==> src/rtl/mod13_seg_monitor.sv <==
// Receive-side checker: decodes active-low 7-segment samples, locks onto the mod-N count, flags/counts sequence errors.
// Latency 1 cycle from a seg_valid sample to every output; no backpressure, state holds while seg_valid=0.
module mod13_seg_monitor #(
  parameter int MODULUS    = 13,
  parameter int LOCK_COUNT = 2,
  parameter int ERR_W      = 8
) (
  input  logic             clk,
  input  logic             reset,
  input  logic [6:0]       seg,
  input  logic             seg_valid,
  output logic [3:0]       value,
  output logic             code_ok,
  output logic             locked,
  output logic             seq_err,
  output logic             wrap,
  output logic [ERR_W-1:0] err_count
);

  typedef enum logic {HUNT = 1'b0, LOCKED = 1'b1} state_t;

  state_t     state, state_nxt;
  logic [2:0] match_cnt, match_nxt;
  logic [3:0] prev;
  logic [3:0] dec_val;
  logic       dec_hit;
  logic       dec_legal;
  logic [3:0] inc_val;
  logic       is_hold, is_inc, is_err;
  logic       seq_err_nxt, wrap_nxt;
  logic       err_sat;

  always_comb begin
    dec_val = 4'd0;
    dec_hit = 1'b1;
    case (seg)
      7'h40:   dec_val = 4'd0;
      7'h79:   dec_val = 4'd1;
      7'h24:   dec_val = 4'd2;
      7'h30:   dec_val = 4'd3;
      7'h19:   dec_val = 4'd4;
      7'h12:   dec_val = 4'd5;
      7'h02:   dec_val = 4'd6;
      7'h78:   dec_val = 4'd7;
      7'h00:   dec_val = 4'd8;
      7'h10:   dec_val = 4'd9;
      7'h08:   dec_val = 4'd10;
      7'h03:   dec_val = 4'd11;
      7'h46:   dec_val = 4'd12;
      default: dec_hit = 1'b0;
    endcase
  end

  // A glyph that exists but lies outside the configured modulus is treated as garbage.
  assign dec_legal = dec_hit && (dec_val < 4'(MODULUS));
  assign inc_val   = (prev == 4'(MODULUS - 1)) ? 4'd0 : prev + 4'd1;
  assign is_hold   = dec_legal && (dec_val == prev);
  assign is_inc    = dec_legal && !is_hold && (dec_val == inc_val);
  assign is_err    = !is_hold && !is_inc;
  assign err_sat   = &err_count;

  always_ff @(posedge clk or posedge reset) begin
    if (reset) begin
      state     <= HUNT;
      match_cnt <= 3'd0;
    end else begin
      state     <= state_nxt;
      match_cnt <= match_nxt;
    end
  end

  always_comb begin
    state_nxt = state;
    match_nxt = match_cnt;
    if (seg_valid) begin
      case (state)
        HUNT: begin
          if (is_inc) begin
            if (match_cnt + 3'd1 == 3'(LOCK_COUNT)) begin
              state_nxt = LOCKED;
              match_nxt = 3'd0;
            end else begin
              match_nxt = match_cnt + 3'd1;
            end
          end else if (!is_hold) begin
            match_nxt = 3'd0;
          end
        end
        LOCKED: begin
          if (is_err) begin
            state_nxt = HUNT;
            match_nxt = 3'd0;
          end
        end
        default: begin
          state_nxt = HUNT;
          match_nxt = 3'd0;
        end
      endcase
    end
  end

  always_comb begin
    seq_err_nxt = 1'b0;
    wrap_nxt    = 1'b0;
    if (seg_valid && state == LOCKED) begin
      seq_err_nxt = is_err;
      wrap_nxt    = is_inc && (prev == 4'(MODULUS - 1));
    end
  end

  assign locked = (state == LOCKED);

  // prev only follows legal samples so an illegal glyph cannot corrupt the reference.
  always_ff @(posedge clk or posedge reset) begin
    if (reset) begin
      value     <= 4'd0;
      code_ok   <= 1'b0;
      seq_err   <= 1'b0;
      wrap      <= 1'b0;
      err_count <= '0;
      prev      <= 4'd0;
    end else begin
      seq_err <= seq_err_nxt;
      wrap    <= wrap_nxt;
      if (seg_valid) begin
        code_ok <= dec_legal;
        if (dec_legal) begin
          value <= dec_val;
          prev  <= dec_val;
        end
      end
      if (seq_err_nxt && !err_sat) begin
        err_count <= err_count + ERR_W'(1);
      end
    end
  end

endmodule

==> config.mk <==
export PLATFORM = asap7
export DESIGN_NAME = mod13_seg_monitor
export DESIGN_NICKNAME = d
export VERILOG_FILES = /design/src/rtl/mod13_seg_monitor.sv
export SDC_FILE = /design/constraint.sdc
export NUM_CORES = 1
export LEC_CHECK = 0
export ABC_AREA = 1
export BUFFER_PORTS_ARGS = -buffer_cell BUFx2_ASAP7_75t_R
export CORE_MARGIN = 1
export CORE_UTILIZATION = 40
export CORNER = WC
export DETAILED_ROUTE_END_ITERATION = 7
export PLACE_DENSITY = 0.66
export SETUP_SLACK_MARGIN = 5.0
export SLEW_MARGIN = 20
export SYNTH_ARGS = -nofsm -noshare
export SYNTH_HDL_FRONTEND = slang
export SYNTH_SLANG_ARGS = --single-unit
==> constraint.sdc <==
# times in ps, capacitances in fF
create_clock -name clk -period 1100 [get_ports clk]
set_input_delay 220 -clock clk [delete_from_list [all_inputs] [get_ports clk]]
set_output_delay 220 -clock clk [all_outputs]
set_load 1 [all_outputs]
# Yosys cells after proc, flatten, opt, wreduce, memory -nomap -nowiden
# Cells that the tools add are included.
# totals
inputBits	10
out_inout_bits	16
regBits	19
# classes
n_mux	14
n_bitwise	1
n_lt_le_gt_ge	1
add_sub_neg	3
n_reduce_logical	16
n_eq_ne	18
# ops
operator	n
$pmux W4 S12	1
$eq A7 B7 Y1 const B	4
$eq A7 B5 Y1 const B	3
$eq A7 B2 Y1 const B	2
$eq A7 B6 Y1 const B	2
$reduce_or A13 Y1	1
$mux W3	4
$add A8 B1 Y8 const B	1
$eq A4 B4 Y1	2
$logic_and A1 B1 Y1	8
$reduce_and A8 Y1	1
$eq A7 B4 Y1 const B	1
$logic_not A7 Y1	1
$mux W1	6
$pmux W3 S2	1
$add A4 B1 Y4 const B	1
$eq A4 B4 Y1 const B	1
$lt A4 B4 Y1 const B	1
$mux W4	1
$add A3 B1 Y3 const B	1
$eq A3 B2 Y1 const B	1
$logic_not A1 Y1	3
$ne A3 B3 Y1 const B	1
$reduce_and A3 Y1	1
4 further kinds	4

# Logic depth before layout (Yosys ltp)
# Gate-level depths: netlist (run 1).
# logic_depth
word_depth	12
mapped_depth	14

# Least setup slack after synthesis (run 1)
# OpenSTA, ideal clock, no wires.
# synth_path
kind	input to register
start	input port seg[6]
end	register err_count[3]
path_stages	14
n_path_buf	1
arrival_time_ps	602.5
required_ps	1063.4
path_slack_ps	460.9
setup_time_ps	36.6
cell_sequence	BUFx6f > INVx2 > NAND2x2 > AOI21x1 > NOR2x2 > INVx3 > NOR2x2 > NAND2x2 > NAND3x2 > INVx2 > NAND2x2 > NAND2x2 > OAI21x1 > NAND2x1
# synth_between
elab_chain_cells	12
# synth_rtl
element	line_no	text
start, declared	10	input logic [6:0] seg,
$eq A7 B7 Y1, or another cell as far along	36	case (seg)
$pmux W4 S12 / $reduce_or A13 Y1 (equally long branches)	-	
$lt A4 B4 Y1 / $mux W1 (equally long branches)	55, 36	
$logic_and A1 B1 Y1	55	assign dec_legal = dec_hit && (dec_val < 4'(MODULUS));
$logic_and A1 B1 Y1	57	assign is_hold = dec_legal && (dec_val == prev);
$logic_not A1 Y1	-	
$logic_and A1 B1 Y1 (2 in series)	58	assign is_inc = dec_legal && !is_hold && (dec_val == inc_val);
$logic_not A1 Y1	59	assign is_err = !is_hold && !is_inc;
$logic_and A1 B1 Y1 (*)	59	
$mux W1 (*)	106	if (seg_valid && state == LOCKED) begin
$logic_and A1 B1 Y1 (*)	133	if (seq_err_nxt && !err_sat) begin
end signal, assigned	134	err_count <= err_count + ERR_W'(1);
end, declared	17	output logic [ERR_W-1:0] err_count
# Mark *: on every way between the ends. The rest lies on a longest branch, timed or not.
# A chain may end at the register's enable or synchronous reset.

# Worst setup path after layout (run 1)
# layout_path
start	input port seg[5]
end	register err_count[1]
# Same word-level chain as after synthesis.

==> impl_metrics.ini, run 1 <==
[outcome]
outcome = finished clean

[cells_and_area]
fin_util_pct = 47.15
final_cell_mix = NOR2x1, INVx1, NAND2x1, BUFx2
drive_above_1_share_pct = 30.69
nets = 301
syn_to_final_growth_pct = 15.01
n_fill_cell = 397
post-route-cell-area_um2 = 35.41
n_antenna_cell = 0
final_common_cell = NOR2x1

[logic_synthesis]
ys_types = 29
yosysTopAreaCellShare_pct = 23.39
yosys_warnings = 1
yosys.area.top_type = DFFASRHQNx1
netlist_top_cells_area = DFFASRHQNx1, NOR2x1, NAND2x1, NAND3x1, NOR2x2
syn_area_um2 = 30.79
syn-instance-count = 247
synth_seq_area_share_pct = 23.39
synth-seq-cells = 19
avgSynthCellArea_um2 = 0.1247

[power]
p_per_area_nw_per_um2 = 1364
power.total_uw = 48.31
vdd_drop_max_mv = 0.4872
leakage_nw = 366.8

[timing]
fin_worst_skew_ps = 7.019
setup_viol = 0
timing.fmax_ghz = 1.598
drv_slew = 0
relSlewSlack_pct = 58.46
hold_viol = 0
fin_crit_sh_pct = 56.87
setup_tns_ps = 0
worst_slew_pin_slew_ps = 132.9
fin_ws_ps = 474.4
rsz0062_at_grt = no
fin_crit_ps = 625.6

[worst_setup_path]
crit_path_max_incr_delay_ps = 55
crit_family = simple AND/OR/NAND/NOR gates
cp_data_arrival_time_ps = 667
cpMostUsedCell = NAND2x2
worst_setup_path_start_kind = primary input
cp_max_fo = 6
crit_type = in2reg
cp-end-kind = register
worst_path_max_delay_cell = NOR2x2
crit_required_ps = 1141
worst-path-buf-inv = 3
crit_chain = BUFx2 -> NOR2x1 -> NAND2x2 -> AOI21x1 -> NOR2x2 -> INVx3 -> NOR2x2 -> NAND2x2 -> NAND3x2 -> INVx2 -> NAND2x2 -> NAND2x2 -> OAI21x1 -> NAND2x1

[die]
core-area_um2 = 75.12
fp.dieW_um = 10.77
dieArea_um2 = 116.1
die_h_um = 10.77
floorplan.initialDensity_pct = 40.99
io_pins = 26
placementRows = 32

[route]
wl_per_cell_um = 1.359
first_pass_iters = 2
drt_iter0_drc = 21
via_per_inst = 5.537
drt_wl_total_um = 481
ant_nets = 0
drc = 0
dr_total_vias = 1960

[cts]
clkTransAtPathRegs_ps = 53
cts_tree = built
cts_resized = 0
clkSinkCount = 19
cts-buffers-inserted = 3
worstSkewPairLatency_ps = 69
cts_setup_buffers = 0
cts.path.max_buffers = 2
htreeDepth = 1
ctsHoldBuffers = 0
cts_root_buf = BUFx2

[placement]
hpwl_um = 419
port-buffer-count = 25
dpl_cell_area_um2 = 34.99
place.gp.congestion = 0.5227
pre_cts_ws_ps = 394.3

[global_route]
grt_pass1_wl_um = 834
track_usage_pct = 5.434
grt_overflow_total = 0
grt_max_degree = 12
grt_pass1_vias = 1862

[worst_hold_path]
holdCritPathClass = reg2reg

[job]
max_cap_violations = 0
==> synthesized netlist by cell type <==
cell type	number
NOR2x1	34
INVx1	33
NAND2x1	33
DFFASRHQNx1	19
OAI21x1	16
NOR2x2	15
NAND3x1	14
NAND2x2	11
XOR2x2	11
AOI21x1	8
AO21x1	7
INVx2	7
AND2x2	5
BUFx2	5
NOR3x1	5
AND3x1	4
OA21x2	3
OR3x1	3
AO22x1	2
OAI22x1	2
XNOR2x2	2
AND2x4	1
BUFx6f	1
INVx3	1
NAND3x2	1
NOR3x2	1
OR4x1	1
TIEHIx1	1
XOR2x1	1
==> final timing paths <==
| check | from | endpoint | slack, ps | cells past startpoint |
|---|---|---|---|---|
| hold reg to reg | code_ok | code_ok | 102 | 2 |
| setup reg to reg | err_count[0] | err_count[5] | 547 | 9 |
| hold / removal | code_ok | code_ok | 102 | 2 |
| min in group asynchronous | reset | value[0] | 153 | 2 |
| setup / recovery | seg[5] | err_count[1] | 474 | 14 |
| max in group asynchronous | reset | value[3] | 827 | 4 |
==> worst reg2reg max path: stages (launching register included) <==
cell and delay [ps]:
DFFASRHQNx1 131, NOR2x1 34, AND2x2 40, NAND2x1 21, NOR2x1 34, AND3x1 87, INVx1 81, NAND3x1 59
INVx1 26, AOI21x1 20
==> per-stage QoR <==
step	instances	hold slack [ps]
floorplan	265	101.8
global placement	348	101.4
detailed placement	350	105.1
CTS	354	103.9
global route	354	105.8
finish	354	102.0
==> routing by layer <==
layer	global-route usage [%]	wire, µm
M3	10.21	232
M2	13.77	211
M7	0	0
M5	1.379	10
M6	0	0
M4	1.112	26
==> where the power goes <==
group / switching, mW / internal [mW]
clock: 0.00519 / 0.00518
combinational: 0.0134 / 0.0100
sequential: 0.00228 / 0.0119
total: 0.0209 / 0.0271
==> final cells by class <==
| cell class | count | area [µm²] | share of cell area [%] |
|---|---|---|---|
| sequential | 19 | 7.203 | 20.34 |
| tie | 19 | 0.8311 | 2.347 |
| multi-input combinational | 180 | 21.11 | 59.61 |
| clock buffer | 4 | 0.4228 | 1.194 |
| timing repair buffer | 27 | 2.056 | 5.805 |
| inverter | 41 | 1.925 | 5.434 |
| tap | 64 | 1.866 | 5.270 |
==> cell families (layout without fill, tap and decap cells) <==
group,after synthesis,count (layout),share of synthesized area [%]
AND/OR/NAND/NOR,128,128,47.35
AO/OA/AOI/OAI,38,38,13.87
other,1,19,0.1420
buffers and inverters,47,72,7.907
flip-flops,19,19,23.39
XOR/XNOR,14,14,7.339
==> sequential cells by signal, indices dropped and copies added (netlist names) <==
| signal | flops |
|---|---|
| code_ok | 1 |
| locked | 1 |
| match_cnt | 3 |
| value | 4 |
| wrap | 1 |
| err_count | 8 |
| seq_err | 1 |
No activity file was read; power rests on OpenSTA's default activity.
==> inputs of run 2 (changes only) <==
--- a/config.mk
+++ b/config.mk
@@ -11,7 +11,7 @@
 export CORE_UTILIZATION = 40
 export CORNER = WC
 export DETAILED_ROUTE_END_ITERATION = 7
-export PLACE_DENSITY = 0.66
+export PLACE_DENSITY = 0.68
 export SETUP_SLACK_MARGIN = 5.0
 export SLEW_MARGIN = 20
 export SYNTH_ARGS = -nofsm -noshare
==> constraint.sdc (replaced) <==
# times in ps, capacitances in fF
create_clock -name clk -period 520 [get_ports clk]
set_input_delay 104 -clock clk [delete_from_list [all_inputs] [get_ports clk]]
set_output_delay 104 -clock clk [all_outputs]
set_load 1 [all_outputs]
==> run 2 against run 1 <==
Combinational power increased by 140%. Worst setup slack got worse by 450 ps. Routed wire length grew 1.7%. First-iteration DRC count up 100%. Worst hold slack got worse by 58 ps. Final area grew 6.5%.
==> impl_metrics.ini, run 2 (same netlist as run 1, synthesis figures left out) <==
[cells_and_area]
fin_util_pct = 50.21
regMostFlops = err_count
final_cell_mix = BUFx2, NOR2x1, INVx1, NAND2x1
largest_reg_flops = 8
post-route-cell-area_um2 = 37.72
syn_to_final_growth_pct = 22.49
reg_top3 = err_count x8, value x4, match_cnt x3
drive_above_1_share_pct = 37.89
n_antenna_cell = 0
final_common_cell = BUFx2
nets = 333

[cts]
cts_tree = built
worstSkewPairLatency_ps = 67
cts-buffers-inserted = 3
cts.path.max_buffers = 2
clkSinkCount = 19
htreeDepth = 1
cts_root_buf = BUFx2
clkTransAtPathRegs_ps = 50

[outcome]
outcome = finished clean

[placement]
port-buffer-count = 25
dpl_cell_area_um2 = 37.19
hpwl_um = 445.7
pre_cts_ws_ps = -47.30
place.gp.congestion = 0.5374

[timing]
fin_ws_ps = 20.32
fin_crit_ps = 499.7
fin_crit_sh_pct = 96.09
worst_slew_pin_slew_ps = 126.2
timing.fmax_ghz = 2.001
rsz0062_at_grt = yes
setup_viol = 0
hold_viol = 0
drv_slew = 0
relSlewSlack_pct = 60.56
fin_worst_skew_ps = 5.847
setup_tns_ps = 0

[worst_setup_path]
timing.rr.start = value[0]
worst_path_max_delay_cell = DFFASRHQNx1
crit_path_max_incr_delay_ps = 127
crit_cells = 9
crit_type = reg2reg
worst-path-buf-inv = 2
cp_data_arrival_time_ps = 547
cp_max_fo = 5
crit_required_ps = 567
r2r_end = err_count[0]
worst-r2r-cell-count = 9
cp-end-kind = register
crit_chain = BUFx2 -> OR3x1 -> AO22x1 -> XNOR2x2 -> NAND3x2 -> INVx2 -> NAND2x2 -> NAND3x1 -> XOR2x2
crit_family = simple AND/OR/NAND/NOR gates
worst_setup_path_start_kind = register
rrSetupSlack_ps = 20

[die]
fp.dieW_um = 10.77
core-area_um2 = 75.12
die_h_um = 10.77
floorplan.initialDensity_pct = 40.99
io_pins = 26
placementRows = 32
dieArea_um2 = 116.1

[route]
wl_per_cell_um = 1.267
drc = 0
via_per_inst = 5.427
ant_nets = 0
dr_total_vias = 2095
drt_wl_total_um = 489
drt_iter0_drc = 43
first_pass_iters = 2

[global_route]
grt_util_m2_pct = 12.38
grt_use_m3_pct = 12.38
grt_overflow_total = 0
grt_pass1_wl_um = 854
grt_max_degree = 11
track_usage_pct = 5.707
busiest_layer = M2
grtUsagem4_pct = 1.220
grt_pass1_vias = 1988

[power]
leakage_nw = 414.2
p_per_area_nw_per_um2 = 2712
vdd_drop_max_mv = 0.8662

[worst_hold_path]
holdCritPathClass = in2async

[job]
max_cap_violations = 0
run 2: routing by layer:
layer / vias to the layer above / wire length [µm]
M7: - / 0
M6: 0 / 0
M5: 0 / 10
M4: 10 / 36
M3: 79 / 263
M2: 1115 / 179
M1: 891 / -
run 2: worst max-delay path by stage:
stage	slack [ps]	end	startpoint
finish	20	err_count[0]	value[0]
global placement	-42	err_count[0]	seg[2]
detailed placement	-47	err_count[6]	seg[6]
CTS	6	err_count[6]	value[0]
global route	2	err_count[5]	value[0]
floorplan	3	match_cnt[1]	seg[6]
run 2: timing repair:
action                                  4_1_cts  5_1_grt
pin swaps                                     0        8
gates resized for setup                       0        1
endpoints found under the setup margin        1       11
endpoints found under the hold margin         0        0
hold buffers                                  0        0
setup buffers                                 1        2
run 2: cell type report:
class | count | area (µm²)
clock buffer | 4 | 0.2916
fill | 431 | 37.40
inverter | 41 | 1.968
multi-input combinational | 180 | 21.13
sequential | 19 | 7.203
tap | 64 | 1.866
tie | 19 | 0.8311
timing repair buffer | 59 | 4.432
run 2: power breakdown:
group	switching, mW	total (mW)	internal [mW]
clock	0.0101	0.0162	0.00610
sequential	0.00293	0.0281	0.0251
combinational	0.0320	0.0580	0.0256
total	0.0451	0.102	0.0568
run 2: metrics by stage:
stage	power (mW)	cells	hold slack [ps]
finish	0.1023	386	44.02
global route	0.1070	386	43.31
CTS	0.1027	384	43.57
detailed placement	0.08668	379	101.3
global placement	0.08589	377	101.5
floorplan	0.07417	265	101.8
==> inputs of run 3 (changes only) <==
--- a/config.mk
+++ b/config.mk
@@ -5,13 +5,12 @@
 export SDC_FILE = /design/constraint.sdc
 export NUM_CORES = 1
 export LEC_CHECK = 0
-export ABC_AREA = 1
 export BUFFER_PORTS_ARGS = -buffer_cell BUFx2_ASAP7_75t_R
 export CORE_MARGIN = 1
 export CORE_UTILIZATION = 40
 export CORNER = WC
 export DETAILED_ROUTE_END_ITERATION = 7
-export PLACE_DENSITY = 0.68
+export PLACE_DENSITY = 0.69
 export SETUP_SLACK_MARGIN = 5.0
 export SLEW_MARGIN = 20
 export SYNTH_ARGS = -nofsm -noshare
==> run 3 against run 2 <==
Die area shrank 16%. Worst setup slack worse by 17 ps. Worst hold slack worse by 9.3 ps. Power up 24%. Synthesized area decreased by 20%. Combinational power up 20%. Core utilization up 7.4 points. Routed wire length increased by 0.82%. Highest routed layer unchanged. Final area decreased by 9.6%. Register-to-register slack lost 15 ps.
==> impl_metrics.ini, run 3 <==
[logic_synthesis]
synth_seq_area_share_pct = 29.14
synth.most_common_cell = INVx1
syn-instance-count = 193
ys_top_cells_by_count = INVx1, DFFASRHQNx1, AO21x1, OA21x2, AND3x1
async_reset_ff_share_pct = 100.0
avgSynthCellArea_um2 = 0.1280
synth-seq-cells = 19
syn_area_um2 = 24.71
ys_types = 36
yosys_warnings = 1
yosysTopAreaCellShare_pct = 29.14
ys.flop_type = DFFASRHQNx1
netlist_top_cells_area = DFFASRHQNx1, OA21x2, INVx1, AO21x1, AND3x1
yosys.area.top_type = DFFASRHQNx1

[worst_setup_path]
worst-r2r-cell-count = 8
crit_type = in2reg
crit_path_max_incr_delay_ps = 99
r2r_end = err_count[4]
crit_required_ps = 556
worst_setup_path_start_kind = primary input
rrSetupSlack_ps = 6
crit_family = simple AND/OR/NAND/NOR gates
worst-path-buf-inv = 2
timing.rr.start = value[0]
cp_max_fo = 6
crit_chain = BUFx12f -> OR4x1 -> NOR2x1 -> OA31x2 -> OR2x2 -> XOR2x2 -> OR5x1 -> BUFx3 -> AND3x1 -> XNOR2x1
cp-end-kind = register
worst_path_max_delay_cell = OR5x1
startpoint = seg[1]
cp_data_arrival_time_ps = 553

[cells_and_area]
nets = 297
reg_top3 = err_count x8, value x4, match_cnt x3
drive_above_1_share_pct = 46.50
multi_input_area_um2 = 15.38
post-route-cell-area_um2 = 34.10
n_antenna_cell = 0
final_common_cell = BUFx2
regArea_um2 = 7.203
syn_to_final_growth_pct = 37.99
regMostFlops = err_count
final_cell_mix = BUFx2, INVx1, DFFASRHQNx1, TIEHIx1, BUFx3
largest_reg_flops = 8
n_fill_cell = 327

[placement]
hpwl_um = 418.6
place.gp.congestion = 0.5695
pre_cts_ws_ps = -85.84
port-buffer-count = 25
dpl_cell_area_um2 = 31.81

[route]
via_per_inst = 6.202
wl_m3_um = 266
drt-m2-wl_um = 171
wl_per_cell_um = 1.442
drt_wl_total_um = 493
first_pass_iters = 3
dr_total_vias = 2121
m4_length_um = 41
ant_nets = 0
drt_iter0_drc = 43
top_layer = M5
drc = 0

[global_route]
grt_pass1_vias = 1976
track_usage_pct = 6.387
grt_pass1_wl_um = 839
grt_max_degree = 20
grt_overflow_total = 0

[timing]
fin_worst_skew_ps = 7.229
drv_slew = 0
relSlewSlack_pct = 71.86
rsz0062_at_grt = yes
fin_crit_sh_pct = 99.38
worst_slew_pin_slew_ps = 90.06
hold_viol = 0
fin_crit_ps = 516.8
setup_viol = 0
fin_ws_ps = 3.217
timing.fmax_ghz = 1.935

[power]
leakage_nw = 400.5
p_per_area_nw_per_um2 = 3722
vdd_drop_max_mv = 1.217
power.total_uw = 126.9

[cts]
cts_root_buf = BUFx2
cts_tree = built
cts-buffers-inserted = 3
worstSkewPairLatency_ps = 69
cts.path.max_buffers = 2
clkSinkCount = 19
clkTransAtPathRegs_ps = 54
htreeDepth = 1

[die]
dieArea_um2 = 97.22
floorplan.initialDensity_pct = 41.75
core-area_um2 = 59.19
io_pins = 26
fp.dieW_um = 9.860
die_h_um = 9.860
placementRows = 28

[outcome]
outcome = finished clean

[worst_hold_path]
holdCritPathClass = in2async

[job]
max_cap_violations = 0
==> run 3: cell types whose count changed in the layout (fill, tap and decap cells not counted), sizes merged, moves of 7 or more <==
cell,previous run,this run
NOR2,49,4
XOR2,12,2
OAI21,16,5
BUF,63,86
NAND3,15,2
AO21,7,14
INV,41,29
AND4,0,10
AND3,4,13
NAND2,44,9
OA21,3,14
==> run 3: worst max-delay path by stage <==
stage,end,depth (start not counted)
finish,err_count[4],10
global route,err_count[5],10
CTS,err_count[5],10
detailed placement,err_count[5],10
global placement,err_count[5],11
floorplan,match_cnt[0],12
==> run 3: timing repair <==
item	in CTS	in global routing
setup buffers	2	4
pin swaps	10	7
gates resized for setup	18	10
setup endpoints to repair	7	7
hold buffers	0	0
==> run 3: cells by family (layout without fill, tap and decap cells) <==
group,Yosys count,after routing,synth area share (%)
simple gates,71,71,28.08
compound gates,52,52,26.25
buf+inv,40,115,9.676
flops,19,19,29.14
xor+xnor,10,10,6.667
other cells,1,19,0.1770
==> run 3: layout make-up <==
| cell class | count | share of cell area [%] |
|---|---|---|
| clock buffer | 4 | 1.240 |
| inverter | 29 | 3.805 |
| multi-input combinational | 133 | 45.10 |
| sequential | 19 | 21.12 |
| tap | 56 | 4.788 |
| tie | 19 | 2.437 |
| timing repair buffer | 82 | 21.50 |
==> run 3: report_power, final <==
| part | switching, mW | total, mW | internal [mW] | leakage, nW |
|---|---|---|---|---|
| clock network | 0.0106 | 0.0216 | 0.0110 | 7.07 |
| registers | 0.00398 | 0.0359 | 0.0319 | 43.1 |
| logic | 0.0314 | 0.0694 | 0.0376 | 350 |
==> run 3: per-stage QoR <==
stage / hold WS [ps] / setup TNS (ps) / util, % / cells
after floorplan: 86.33 / -550.4 / - / 211
after global placement: 89.88 / -900.8 / 53.74 / 330
after detailed placement: 93.47 / -946.8 / 53.74 / 330
after CTS: 79.01 / 0 / 55.71 / 336
after global routing: 32.16 / -35.42 / 57.61 / 342
final: 34.75 / 0 / 57.61 / 342
==> run 3: routing by layer <==
metal	up-vias	global-route usage, %
M7	-	0
M6	0	0
M5	0	1.821
M4	13	1.290
M3	113	14.21
M2	1146	13.34
M1	849	-
